## config.mk

```make
export PLATFORM = ihp-sg13g2
export DESIGN_NAME = out_uart_tx_flat
export DESIGN_NICKNAME = d
export VERILOG_FILES = /design/src/rtl/out_uart_tx_pkg.sv /design/src/rtl/out_uart_tx_if.sv /design/src/rtl/out_uart_tx_frame.sv /design/src/rtl/out_uart_tx.sv /design/src/flat_wrapper.sv
export SDC_FILE = /design/constraint.sdc
export NUM_CORES = 1
export LEC_CHECK = 0
export BUFFER_PORTS_ARGS = -buffer_cell sg13g2_buf_4
export CAP_MARGIN = 30
export CORE_UTILIZATION = 30
export DETAILED_ROUTE_END_ITERATION = 6
export REMOVE_ABC_BUFFERS = 1
export SKIP_LAST_GASP = 1
export SYNTH_ARGS = -nofsm -noshare
export SYNTH_HDL_FRONTEND = slang
export SYNTH_SLANG_ARGS = --single-unit
```

## constraint.sdc

```tcl
create_clock -name clk -period 4.1 [get_ports clk]
set_input_delay 0.615 -clock clk [delete_from_list [all_inputs] [get_ports clk]]
set_output_delay 0.615 -clock clk [all_outputs]
set_load 0.01 [all_outputs]
```

## src/rtl/out_uart_tx_pkg.sv

```systemverilog
// Shared types and constants for the output-register UART mirror.
// Serializer states, bit-timing helper and the ASCII table used by the optional sequencer.
package out_uart_tx_pkg;

    typedef enum logic [1:0] {
        S_IDLE,
        S_START,
        S_DATA,
        S_STOP
    } ser_state_e;

    localparam logic [7:0] ASCII_CR = 8'h0D;
    localparam logic [7:0] ASCII_LF = 8'h0A;

    localparam logic [7:0] HEX_TAB [16] = '{
        8'h30, 8'h31, 8'h32, 8'h33,
        8'h34, 8'h35, 8'h36, 8'h37,
        8'h38, 8'h39, 8'h41, 8'h42,
        8'h43, 8'h44, 8'h45, 8'h46
    };

    function automatic int clks_per_bit(
        input int clk_freq,
        input int baud
    );
        return clk_freq / baud;
    endfunction

    function automatic logic [7:0] hex_char(
        input logic [3:0] nib
    );
        return HEX_TAB[nib];
    endfunction

endpackage

```

## src/rtl/out_uart_tx_if.sv

```systemverilog
// CPU-side view of the output register load: bus value, OI strobe, bus clock level.
// The CPU/control side is the master; the UART mirror only listens.
interface out_uart_tx_if;

    logic [7:0] bus;
    logic       OI;
    logic       bus_clk;

    modport master (
        output bus,
        output OI,
        output bus_clk
    );

    modport slave (
        input bus,
        input OI,
        input bus_clk
    );

endinterface

```

## src/rtl/out_uart_tx_frame.sv

```systemverilog
// 8N1 frame serializer: one byte per accepted valid, LSB first, registered line.
// ready is high in IDLE and in the final STOP cycle so frames can run back-to-back.
module uart_tx_frame
    import out_uart_tx_pkg::*;
#(
    parameter int CLKS_PER_BIT = 100
) (
    input  logic       clk,
    input  logic       rst_n,
    input  logic [7:0] data,
    input  logic       valid,
    output logic       ready,
    output logic       tx
);

    localparam int CW = (CLKS_PER_BIT > 1) ? $clog2(CLKS_PER_BIT) : 1;
    localparam logic [CW-1:0] CNT_MAX = CW'(CLKS_PER_BIT - 1);

    ser_state_e    state_q, state_d;
    logic [CW-1:0] cnt_q, cnt_d;
    logic [2:0]    idx_q, idx_d;
    logic [7:0]    shift_q, shift_d;
    logic          tx_q, tx_d;
    logic          last;

    assign last  = (cnt_q == CNT_MAX);
    assign ready = (state_q == S_IDLE) ||
                   ((state_q == S_STOP) && last);
    assign tx    = tx_q;

    always_comb begin
        state_d = state_q;
        cnt_d   = last ? '0 : cnt_q + 1'b1;
        idx_d   = idx_q;
        shift_d = shift_q;
        unique case (state_q)
            S_IDLE: begin
                cnt_d = '0;
                if (valid) begin
                    shift_d = data;
                    state_d = S_START;
                end
            end
            S_START: begin
                if (last) begin
                    state_d = S_DATA;
                    idx_d   = '0;
                end
            end
            S_DATA: begin
                if (last) begin
                    shift_d = {1'b0, shift_q[7:1]};
                    if (idx_q == 3'd7) begin
                        state_d = S_STOP;
                    end else begin
                        idx_d = idx_q + 3'd1;
                    end
                end
            end
            S_STOP: begin
                if (last) begin
                    if (valid) begin
                        shift_d = data;
                        state_d = S_START;
                    end else begin
                        state_d = S_IDLE;
                    end
                end
            end
            default: begin
                state_d = S_IDLE;
                cnt_d   = '0;
            end
        endcase
        // Line level follows the next state so tx is a clean flop output.
        unique case (state_d)
            S_START: tx_d = 1'b0;
            S_DATA:  tx_d = shift_d[0];
            default: tx_d = 1'b1;
        endcase
    end

    always_ff @(posedge clk or negedge rst_n) begin
        if (!rst_n) begin
            state_q <= S_IDLE;
            cnt_q   <= '0;
            idx_q   <= '0;
            shift_q <= '0;
            tx_q    <= 1'b1;
        end else begin
            state_q <= state_d;
            cnt_q   <= cnt_d;
            idx_q   <= idx_d;
            shift_q <= shift_d;
            tx_q    <= tx_d;
        end
    end

endmodule

```

## src/rtl/out_uart_tx.sv

```systemverilog
// Mirrors every output-register load onto a UART line for the host.
// Define OUT_UART_TX_ASCII_EN to send each value as "HH\r\n" instead of a raw byte.
module out_uart_tx
    import out_uart_tx_pkg::*;
#(
    parameter int CLK_FREQ   = 100000000,
    parameter int BAUD       = 1000000,
    parameter int FIFO_DEPTH = 4
) (
    input  logic          clk,
    input  logic          rst_n,
    out_uart_tx_if.slave  cpu,
    output logic          tx,
    output logic          busy,
    output logic          overflow
);

    localparam int CPB = clks_per_bit(CLK_FREQ, BAUD);
    localparam int AW  = $clog2(FIFO_DEPTH);
    localparam logic [AW:0] DEPTH_L = (AW+1)'(FIFO_DEPTH);

    logic [7:0]  mem_q [FIFO_DEPTH];
    logic [AW-1:0] wr_q, rd_q;
    logic [AW:0] cnt_q, cnt_d;
    logic        bclk_q;
    logic        push, push_ok, pop;
    logic        full, empty;
    logic        fvalid, fready, accept;
    logic [7:0]  fdata;
    logic        act_q, act_d;
    logic        busy_q, busy_d;
    logic        ovf_q;
    logic        seq_busy_d;

    assign push    = cpu.bus_clk & ~bclk_q & cpu.OI;
    assign empty   = (cnt_q == '0);
    assign full    = (cnt_q == DEPTH_L);
    assign push_ok = push & (~full | pop);
    assign accept  = fvalid & fready;

`ifdef OUT_UART_TX_ASCII_EN
    logic [1:0] chr_q, chr_d;
    logic [3:0] lo_q, lo_d;

    // Entry leaves the FIFO on its first character; low nibble is kept for the second.
    always_comb begin
        chr_d  = chr_q;
        lo_d   = lo_q;
        pop    = 1'b0;
        fvalid = (chr_q != 2'd0) | ~empty;
        unique case (chr_q)
            2'd0:    fdata = hex_char(mem_q[rd_q][7:4]);
            2'd1:    fdata = hex_char(lo_q);
            2'd2:    fdata = ASCII_CR;
            default: fdata = ASCII_LF;
        endcase
        if (accept) begin
            chr_d = chr_q + 2'd1;
            if (chr_q == 2'd0) begin
                pop  = 1'b1;
                lo_d = mem_q[rd_q][3:0];
            end
        end
        seq_busy_d = (chr_d != 2'd0);
    end

    always_ff @(posedge clk or negedge rst_n) begin
        if (!rst_n) begin
            chr_q <= '0;
            lo_q  <= '0;
        end else begin
            chr_q <= chr_d;
            lo_q  <= lo_d;
        end
    end
`else
    assign fvalid     = ~empty;
    assign fdata      = mem_q[rd_q];
    assign pop        = accept;
    assign seq_busy_d = 1'b0;
`endif

    always_comb begin
        cnt_d = cnt_q;
        if (push_ok && !pop) begin
            cnt_d = cnt_q + 1'b1;
        end else if (!push_ok && pop) begin
            cnt_d = cnt_q - 1'b1;
        end
        // Mirrors the serializer leaving IDLE without peeking at its state.
        act_d = accept ? 1'b1 : (fready ? 1'b0 : act_q);
        busy_d = act_d | (cnt_d != '0) | seq_busy_d;
    end

    always_ff @(posedge clk) begin
        if (push_ok) begin
            mem_q[wr_q] <= cpu.bus;
        end
    end

    always_ff @(posedge clk or negedge rst_n) begin
        if (!rst_n) begin
            bclk_q <= 1'b0;
            wr_q   <= '0;
            rd_q   <= '0;
            cnt_q  <= '0;
            act_q  <= 1'b0;
            busy_q <= 1'b0;
            ovf_q  <= 1'b0;
        end else begin
            bclk_q <= cpu.bus_clk;
            if (push_ok) wr_q <= wr_q + 1'b1;
            if (pop)     rd_q <= rd_q + 1'b1;
            cnt_q  <= cnt_d;
            act_q  <= act_d;
            busy_q <= busy_d;
            ovf_q  <= ovf_q | (push & full & ~pop);
        end
    end

    uart_tx_frame #(
        .CLKS_PER_BIT (CPB)
    ) u_frame (
        .clk   (clk),
        .rst_n (rst_n),
        .data  (fdata),
        .valid (fvalid),
        .ready (fready),
        .tx    (tx)
    );

    assign busy     = busy_q;
    assign overflow = ovf_q;

endmodule

```

## src/flat_wrapper.sv

```systemverilog
// flat-port wrapper written by rule: the top's interface ports become plain ports
module out_uart_tx_flat import out_uart_tx_pkg::*;
#(
    parameter int CLK_FREQ   = 100000000,
    parameter int BAUD       = 1000000,
    parameter int FIFO_DEPTH = 4
)
  (clk, rst_n, tx, busy, overflow, cpu_bus, cpu_OI, cpu_bus_clk);
  out_uart_tx_if cpu_i ();
  input  logic clk;
  input  logic rst_n;
  output logic tx;
  output logic busy;
  output logic overflow;
  input wire logic [$bits(cpu_i.bus)-1:0] cpu_bus;
  input wire logic [$bits(cpu_i.OI)-1:0] cpu_OI;
  input wire logic [$bits(cpu_i.bus_clk)-1:0] cpu_bus_clk;
  assign cpu_i.bus = cpu_bus;
  assign cpu_i.OI = cpu_OI;
  assign cpu_i.bus_clk = cpu_bus_clk;
  out_uart_tx #(.CLK_FREQ(CLK_FREQ), .BAUD(BAUD), .FIFO_DEPTH(FIFO_DEPTH)) u_core (.clk(clk), .rst_n(rst_n), .cpu(cpu_i), .tx(tx), .busy(busy), .overflow(overflow));
endmodule
```

==> results of run 1 <==
-- cells by family (layout without fill, tap and decap cells) --
kind of cell,after synthesis,count (layout),synth area share
flip-flops,64,64,0.5636
multiplexers,42,42,0.1657
AO/OA/AOI/OAI,41,41,0.07921
AND/OR/NAND/NOR,76,76,0.1197
other,1,32,0.001305
XOR/XNOR,12,12,0.03131
buffers and inverters,27,57,0.03914
-- power by group through the flow --
stage | logic, uW | registers [uW] | clock network (uW)
4_1_cts | 226 | 1150 | 470
3_5_place_dp | 224 | 1160 | 0
3_3_place_gp | 219 | 1150 | 0
2_1_floorplan | 173 | 1130 | 0
5_1_grt | 248 | 1160 | 496
6_report | 223 | 1150 | 459
-- cells in the final DEF, fill, tap and decap left out, drive strengths merged --
master	netlist	final
and2	4	4
nand3	4	4
mux2	34	34
xor2	4	4
nand2b	2	2
or2	1	1
tiehi	1	32
inv	13	13
nand4	3	3
nand3b	3	3
nor3	5	5
and3	1	1
buf	14	44
a21oi	13	13
nor2b	2	2
xnor2	8	8
o21ai	8	8
and4	3	3
nand2	24	24
a221oi	6	6
dfrbpq	64	64
nor2	19	19
a21o	6	6
mux4	8	8
nor4	5	5
a22oi	8	8
-- through the flow --
step	worst slack (ns)	instance area, um2	util	hold slack, ns	instances
3_5_place_dp	1.776	5939	0.3304	0.2723	307
5_1_grt	1.831	6330	0.3522	0.2942	324
4_1_cts	2.008	6330	0.3522	0.2829	324
3_3_place_gp	1.836	5939	0.3304	0.2674	307
2_1_floorplan	2.283	5641	-	0.2557	280
6_report	2.046	6330	0.3522	0.2802	324
-- per-layer routing --
metal / wire [um] / track usage
Metal2: 4473 / 0.1039
Metal5: 0 / 0
Metal3: 3784 / 0.06737
Metal4: 124 / 0
-- area by class of cell --
| cell class | count | share of cell area |
|---|---|---|
| inverter | 13 | 0.01118 |
| clock buffer | 17 | 0.06191 |
| sequential | 64 | 0.4953 |
| multi-input combinational | 171 | 0.3480 |
| timing repair buffer | 27 | 0.04700 |
| tie | 32 | 0.03669 |
-- how the worst min path moves through the flow --
stage                                              endpoint  cells after the start
after floorplan           u_core.u_frame.cnt_q[0]$_DFF_PN0_                      1
after global placement    u_core.u_frame.cnt_q[0]$_DFF_PN0_                      1
after detailed placement  u_core.u_frame.cnt_q[0]$_DFF_PN0_                      1
after CTS                 u_core.u_frame.cnt_q[0]$_DFF_PN0_                      1
after global routing      u_core.u_frame.cnt_q[0]$_DFF_PN0_                      1
final                     u_core.u_frame.cnt_q[0]$_DFF_PN0_                      1
-- Yosys cell counts, types with 2 or more instances --
master    instances
nand4_1           3
xnor2_1           8
buf_1             9
nand2_1          24
nand3b_1          3
a22oi_1           8
a221oi_1          6
nor2_1           18
xor2_1            4
nor4_1            5
nand3_1           4
mux2_1           34
and2_1            3
inv_1            13
mux4_1            8
o21ai_1           8
nand2b_1          2
a21oi_1          13
buf_4             4
and4_1            3
dfrbpq_1         64
nor3_1            5
a21o_1            6
-- sequential cells by signal (all words and copies together) (netlist names) --
name and count:
u_core.mem_q 32, u_core.u_frame.shift_q 8, u_core.u_frame.cnt_q 7, u_core.cnt_q 3, u_core.u_frame.idx_q 3, u_core.rd_q 2
u_core.u_frame.state_q 2, u_core.wr_q 2, u_core.act_q 1, u_core.bclk_q 1, u_core.busy 1, u_core.overflow 1
u_core.u_frame.tx 1
-- critical path: stages (launching register included) --
cell	delay, ns
dfrbpq_1	0.24
and2_1	0.12
nand4_1	0.29
a221oi_1	0.43
nand3b_1	0.60
mux2_1	0.25
==> flow_metrics.py, run 1 <==
metrics = {
    "run_status": {
        "outcome": "finished, violations left",
        "violations": "max-fanout violations",
    },
    "power": {
        "power_frac_seq": 0.627,
        "peakVddDrop_v": 0.003243,
        "p_per_area_nw_per_um2": 289.1,
        "p_switching_uw": 311.3,
        "p_total_uw": 1830,
        "switching_share": 0.1701,
        "p_clk_frac": 0.251,
        "leakagePower_uw": 0.7639,
        "internal_power_uw": 1518,
        "power_frac_comb": 0.122,
    },
    "yosys": {
        "syn_avg_cell_area_um2": 21.15,
        "syn_area_um2": 5563,
        "synth_top_area_frac": 0.5636,
        "ys.flop_type": "dfrbpq_1",
        "synth_warnings": 1,
        "yosys-top-cells-area": "dfrbpq_1, mux2_1, mux4_1",
        "synth_cell_types": 31,
        "synth_cells": 263,
        "yosys.area.top_type": "dfrbpq_1",
        "synth_seq_cells": 64,
        "yosysSeqAreaShare": 0.5636,
    },
    "routing": {
        "drc_errors": 0,
        "drt_iter0_drc": 119,
        "routed_wirelength_mm": 8.382,
        "wl_per_cell_um": 25.87,
        "vias": 2014,
        "vias_per_cell": 6.216,
        "ant_nets": 0,
        "drt_pass1_iterations": 4,
    },
    "worst_setup_path": {
        "r2r-end": "u_core.mem_q[0][7]$_DFFE_PP_",
        "startpoint_type": "flip-flop",
        "crit_path_end": "u_core.mem_q[0][7]$_DFFE_PP_",
        "startpoint": "u_core.u_frame.state_q[0]$_DFF_PN0_",
        "r2r_start": "u_core.u_frame.state_q[0]$_DFF_PN0_",
        "crit_fanout": 8,
        "required_ns": 4.30,
        "worstSetupPathType": "flip-flop to flip-flop",
        "r2r_slack_ns": 2.05,
        "cp.arrival_ns": 2.26,
        "cp-end-kind": "flip-flop",
        "rr_worst_depth": 5,
    },
    "die": {
        "die_h_um": 171.2,
        "die_w_um": 171.2,
        "tapCellCount": 0,
        "design.core.area_um2": 17970,
        "pin_count": 15,
        "die_area_um2": 29300,
        "start_util": 0.3095,
        "fp-row-count": 35,
    },
    "worst_hold_path": {
        "hold_path_startpoint": "u_core.u_frame.cnt_q[0]$_DFF_PN0_",
        "worstHoldPathType": "flip-flop to flip-flop",
    },
    "place": {
        "finalWeightedCongestion": 0.4594,
        "hpwl_mm": 6.288,
        "io_buffers": 14,
    },
    "timing": {
        "rsz0062_at_grt": "false",
        "fin_crit_sh": 0.5010,
        "period_needed_ns": 2.054,
        "setup_violations": 0,
        "fmax_mhz": 486.8,
        "timing.slew.headroom": 0.7630,
        "tightest_slew_ns": 0.5943,
        "setup_tns_ns": 0,
        "hold_violations": 0,
        "final_max_slew_viol_count": 0,
        "fin_skew_ns": 0.005330,
        "drv_fanout": 1,
    },
    "global_route": {
        "grt_pass1_wl_mm": 13.64,
        "track_usage": 0.04190,
        "antenna_found_initial": 0,
        "grt_pass1_vias": 2144,
        "overflow": 0,
        "grt_max_degree": 17,
    },
    "clocking": {
        "cts.clk_slew.worst_paths_ns": 0.03,
        "clock_latency_ns": 0.33,
        "cts_tree": "built",
        "cts_setup_buffers": 0,
        "cts_resized": 0,
        "clkSinkCount": 64,
        "htree_num_levels": 4,
        "clk_path_buf_depth": 2,
        "clock-root-buffer": "buf_4",
        "numCtsBuffers": 17,
        "cts_hold_buf": 0,
    },
    "layout": {
        "drive_above_1_share": 0.1049,
        "final_nets": 338,
        "area_delta_synth_final_pct": 13.80,
        "antennaDiodeCount": 0,
        "fillers": 1132,
        "multi_input_area_um2": 2203,
        "seq_area_um2": 3135,
    },
    "job": {
        "maxCapViolCount": 0,
    },
}
(Power assumes the default switching activity.)
==> run 2: changes to the inputs <==
Clock period 4.1 ns to 1.9 ns, I/O delays scaled along.
==> run 2 against run 1 <==
Net effect:
- the run still ends with max-fanout violations unresolved
- sequential share of layout area down 0.46 points
- flip-flop and latch count unchanged
- sequential power up 110%
- register-to-register slack worse by 1.7 ns
- clock skew about the same
- core utilization up 0.33 points
- combinational power up 120%
==> flow_metrics.py, run 2 (synthesis gave the netlist of run 1 again) <==
metrics = {
    "routing": {
        "dr_wl_metal3_mm": 3.893,
        "wl_metal4_um": 142,
        "topRoutingLayerUsed": "Metal4",
        "wl_per_cell_um": 25.28,
        "drt_iter0_drc": 112,
        "routed_wirelength_mm": 8.394,
        "ant_nets": 0,
        "drt_pass1_iterations": 4,
        "routedLengthmetal2_mm": 4.358,
        "drc_errors": 0,
        "vias": 2085,
        "vias_per_cell": 6.280,
    },
    "layout": {
        "fillers": 1136,
        "antennaDiodeCount": 0,
        "mostFrequentLayoutCell": "dfrbpq_1",
        "regMostFlops": "u_core.mem_q",
        "reg_top3": "u_core.mem_q: 32 flops, u_core.u_frame.shift_q: 8 flops, u_core.u_frame.cnt_q: 7 flops",
        "area_delta_synth_final_pct": 14.87,
        "final_cells": 332,
        "drive_above_1_share": 0.1054,
        "final_nets": 346,
        "final_core_util": 0.3556,
        "largest_register_ff_count": 32,
        "final_cell_mix": "dfrbpq_1, mux2_1, tiehi",
    },
    "timing": {
        "tightest_slew_ns": 0.4019,
        "timing.slew.headroom": 0.8397,
        "setup_violations": 0,
        "period_needed_ns": 1.571,
        "final_max_slew_viol_count": 0,
        "rsz0062_at_grt": "false",
        "setup_tns_ns": 0,
        "setup_ws_ns": 0.3286,
        "fin_skew_ns": 0.005658,
        "fmax_mhz": 636.4,
        "hold_violations": 0,
        "drv_fanout": 1,
        "fin_crit_sh": 0.8271,
    },
    "place": {
        "placedCellCount": 315,
        "post-place-ws_ns": 0.3629,
        "hpwl_mm": 6.289,
        "finalWeightedCongestion": 0.4569,
        "io_buffers": 14,
    },
    "clocking": {
        "clkSinkCount": 64,
        "cts_hold_buf": 0,
        "cts_resized": 0,
        "clk_path_buf_depth": 2,
        "cts.clk_slew.worst_paths_ns": 0.03,
        "clock_latency_ns": 0.33,
        "numCtsBuffers": 17,
        "clock-root-buffer": "buf_4",
        "cts_setup_buffers": 0,
        "cts_tree": "built",
        "htree_num_levels": 4,
    },
    "global_route": {
        "grt_pass1_vias": 2159,
        "antenna_found_initial": 0,
        "grt_max_degree": 17,
        "overflow": 0,
        "track_usage": 0.04203,
        "grt_pass1_wl_mm": 13.75,
    },
    "die": {
        "die_w_um": 171.2,
        "die_h_um": 171.2,
        "start_util": 0.3095,
        "design.core.area_um2": 17970,
        "tapCellCount": 0,
        "pin_count": 15,
        "die_area_um2": 29300,
        "fp-row-count": 35,
    },
    "power": {
        "p_per_area_nw_per_um2": 619.1,
        "peakVddDrop_v": 0.006007,
        "leakagePower_uw": 0.7573,
    },
    "worst_setup_path": {
        "r2r_slack_ns": 0.33,
        "startpoint_type": "flip-flop",
        "worstSetupPathType": "flip-flop to flip-flop",
        "cp.arrival_ns": 1.78,
        "crit_fanout": 8,
        "required_ns": 2.11,
        "cp-end-kind": "flip-flop",
    },
    "job": {
        "maxCapViolCount": 0,
    },
    "worst_hold_path": {
        "worstHoldPathType": "input pin to flip-flop",
    },
    "run_status": {
        "outcome": "finished, violations left",
        "violations": "max-fanout violations",
    },
}
==> run 2: cell types whose count changed in the layout (fill, tap and decap cells not counted) <==
cell / before / now
buf_1: 13 / 20
buf_2: 0 / 1
==> run 2: worst paths after layout <==
check	cells after the start	end	start
worst min register to register	1	u_core.u_frame.cnt_q[0]$_DFF_PN0_	u_core.u_frame.cnt_q[0]$_DFF_PN0_
worst max register to register	7	u_core.mem_q[0][4]$_DFFE_PP_	u_core.u_frame.state_q[0]$_DFF_PN0_
worst max-delay path	7	u_core.mem_q[0][4]$_DFFE_PP_	u_core.u_frame.state_q[0]$_DFF_PN0_
max in group asynchronous	3	u_core.wr_q[1]$_DFFE_PN0P_	rst_n
min in group asynchronous	1	u_core.u_frame.idx_q[0]$_DFFE_PN0P_	rst_n
worst min-delay path	1	u_core.bclk_q$_DFF_PN0_	cpu_bus_clk
==> run 2: cell type report <==
| class | count | area (um2) | share of cell area |
|---|---|---|---|
| Tie cell | 32 | 232.2 | 0.03634 |
| Timing Repair Buffer | 35 | 357.4 | 0.05593 |
| Sequential cell | 64 | 3135 | 0.4906 |
| Multi-Input combinational cell | 171 | 2203 | 0.3447 |
| Inverter | 13 | 70.76 | 0.01107 |
| Clock buffer | 17 | 391.9 | 0.06133 |
==> run 2: stage by stage <==
step / hold WS (ns) / cell area [um2] / power [uW]
floorplan: 0.2557 / 5641 / 2820
global placement: 0.2695 / 5998 / 2960
detailed placement: 0.2686 / 5998 / 2981
CTS: 0.04726 / 6390 / 3981
global route: 0.03403 / 6390 / 4119
finish: 0.05874 / 6390 / 3956
==> run 2: critical path, stage by stage, from the launching register on <==
cell and delay, ns:
dfrbpq_1 0.25, and2_1 0.13, nand4_1 0.14, a221oi_1 0.25
buf_1 0.18, nand3b_1 0.10, buf_1 0.21, mux2_1 0.18
==> run 2: per-layer routing <==
layer | up-vias | global-route usage
Metal3 | 35 | 0.07111
Metal5 | - | 0
Metal4 | 0 | 0
Metal1 | 1106 | -
Metal2 | 944 | 0.09969
==> run 2: power by group <==
part	internal [uW]	total [uW]	switching [uW]
clock	632	998	365
combinational	317	483	166
sequential	2330	2470	146
total	3280	3960	678
==> run 3: changes to the inputs <==
Clock period 1.9 ns to 1.5 ns, I/O delays scaled along.
==> run 3 against run 2 <==
Net effect:
- the run still ends with max-fanout violations unresolved
- design area increased by 1.8%
- combinational power increased by 31%
- register-to-register slack got worse by 0.17 ns
- setup slack got worse by 0.17 ns
- routed wire length increased by 2.9%
- sequential share of layout area decreased by 0.86 points
- total power increased by 27%
- largest power group unchanged
==> flow_metrics.py, run 3 (synthesis gave the netlist of run 1 again) <==
metrics = {
    "routing": {
        "drc_errors": 0,
        "topRoutingLayerUsed": "Metal4",
        "routed_wirelength_mm": 8.641,
        "drt_pass1_iterations": 4,
        "drt_iter0_drc": 96,
        "wl_metal4_um": 132,
        "ant_nets": 0,
        "dr_wl_metal3_mm": 3.965,
        "routedLengthmetal2_mm": 4.543,
        "vias": 2097,
        "wl_per_cell_um": 25.34,
        "vias_per_cell": 6.150,
    },
    "power": {
        "p_per_area_nw_per_um2": 772.9,
        "peakVddDrop_v": 0.005623,
        "leakagePower_uw": 0.7520,
        "p_total_uw": 5027,
    },
    "clocking": {
        "cts_tree": "built",
        "clkSinkCount": 64,
        "clk_path_buf_depth": 2,
        "htree_num_levels": 4,
        "numCtsBuffers": 17,
        "cts.clk_slew.worst_paths_ns": 0.03,
        "cts_setup_buffers": 0,
        "clock-root-buffer": "buf_4",
        "clock_latency_ns": 0.33,
    },
    "layout": {
        "antennaDiodeCount": 0,
        "reg_top3": "u_core.mem_q: 32 flops, u_core.u_frame.shift_q: 8 flops, u_core.u_frame.cnt_q: 7 flops",
        "multi_input_area_um2": 2214,
        "area_delta_synth_final_pct": 16.93,
        "seq_area_um2": 3135,
        "stdcell_area_um2": 6505,
        "final_nets": 355,
        "largest_register_ff_count": 32,
        "fillers": 1129,
        "drive_above_1_share": 0.1173,
        "mostFrequentLayoutCell": "dfrbpq_1",
        "regMostFlops": "u_core.mem_q",
        "final_cell_mix": "dfrbpq_1, mux2_1, tiehi",
        "final_cells": 341,
    },
    "die": {
        "tapCellCount": 0,
        "die_w_um": 171.2,
        "die_area_um2": 29300,
        "start_util": 0.3095,
        "pin_count": 15,
        "fp-row-count": 35,
        "design.core.area_um2": 17970,
        "die_h_um": 171.2,
    },
    "worst_setup_path": {
        "cp-end-kind": "flip-flop",
        "startpoint_type": "flip-flop",
        "crit_slowest_cell": "dfrbpq_1",
        "required_ns": 1.71,
        "crit_chain": "nor2_2 -> nand4_1 -> a221oi_1 -> buf_2 -> nand3b_1 -> buf_4 -> mux2_1",
        "path_buf_inv": 2,
        "worstSetupPathType": "flip-flop to flip-flop",
        "crit_fanout": 8,
        "cp.arrival_ns": 1.56,
        "slowest_delay_ns": 0.22,
        "crit_family": "simple AND/OR/NAND/NOR gates",
    },
    "worst_hold_path": {
        "worstHoldPathType": "input pin to flip-flop",
    },
    "run_status": {
        "outcome": "finished, violations left",
        "violations": "max-fanout violations",
    },
    "global_route": {
        "grt_pass1_wl_mm": 14.10,
        "track_usage": 0.04357,
        "overflow": 0,
        "grt_max_degree": 17,
        "antenna_found_initial": 0,
        "grt_pass1_vias": 2251,
    },
    "timing": {
        "tightest_slew_ns": 0.3530,
        "hold_violations": 0,
        "timing.slew.headroom": 0.8592,
        "final_max_slew_viol_count": 0,
        "rsz0062_at_grt": "false",
        "fin_skew_ns": 0.007318,
        "fmax_mhz": 743.4,
        "drv_fanout": 1,
        "fin_crit_sh": 0.8968,
        "period_needed_ns": 1.345,
        "setup_violations": 0,
    },
    "place": {
        "placedCellCount": 323,
        "io_buffers": 14,
        "dpl_cell_area_um2": 6084,
        "finalWeightedCongestion": 0.4562,
        "hpwl_mm": 6.351,
    },
    "job": {
        "maxCapViolCount": 0,
    },
}
[run 3: cell types whose count changed in the layout (fill, tap and decap cells not counted)]
cell / before / now
dlygate4sd3_1: 0 / 1
nor4_2: 0 / 1
nor4_1: 5 / 4
buf_1: 20 / 24
buf_4: 15 / 19
[run 3: cell type report]
type	count	share of cell area
Sequential cell	64	0.4820
Multi-Input combinational cell	171	0.3403
Timing Repair Buffer	44	0.07085
Clock buffer	17	0.06025
Tie cell	32	0.03570
Inverter	13	0.01088
[run 3: path summary, 6_finish.rpt]
path                       slack (ns)                                   to                         startpoint  cells after the start
max                              0.15         u_core.mem_q[2][3]$_DFFE_PP_  u_core.u_frame.cnt_q[2]$_DFF_PN0_                      7
min                              0.09         u_core.mem_q[3][0]$_DFFE_PP_                         cpu_bus[0]                      2
max reg2reg                      0.15         u_core.mem_q[2][3]$_DFFE_PP_  u_core.u_frame.cnt_q[2]$_DFF_PN0_                      7
min reg2reg                      0.28    u_core.u_frame.cnt_q[0]$_DFF_PN0_  u_core.u_frame.cnt_q[0]$_DFF_PN0_                      1
max in group asynchronous        1.10  u_core.u_frame.state_q[1]$_DFF_PN0_                              rst_n                      2
min in group asynchronous        0.10  u_core.u_frame.idx_q[2]$_DFFE_PN0P_                              rst_n                      1
[run 3: power breakdown]
| group | switching (uW) | internal (uW) | total (uW) |
|---|---|---|---|
| clock network | 455 | 802 | 1260 |
| registers | 187 | 2950 | 3140 |
| logic | 217 | 417 | 635 |
| total | 859 | 4170 | 5030 |
[run 3: through the flow]
stage               hold WS, ns  setup TNS [ns]  setup slack, ns    util
CTS                     0.08300               0          0.08724  0.3612
detailed placement       0.2682               0           0.1041  0.3385
global route            0.04706               0          0.01402  0.3619
finish                  0.09404               0           0.1548  0.3619
floorplan                0.2557          -5.194          -0.1743       -
global placement         0.2665               0          0.08869  0.3385
[run 3: per-layer routing]
layer	up-vias	global-route usage
Metal1	1122	-
Metal2	938	0.1025
Metal3	37	0.07436
Metal4	0	0
Metal5	-	0
[run 3: timing repair]
action	in CTS	in global routing
setup endpoints to repair	0	26
gates resized for setup	0	2
hold buffers	1	0
endpoints found under the hold margin	1	0
[run 3: worst reg2reg max path: stages (launching register included)]
cell and delay [ns]:
dfrbpq_1 0.22, nor2_2 0.12, nand4_1 0.15, a221oi_1 0.17, buf_2 0.15, nand3b_1 0.11, buf_4 0.14, mux2_1 0.15
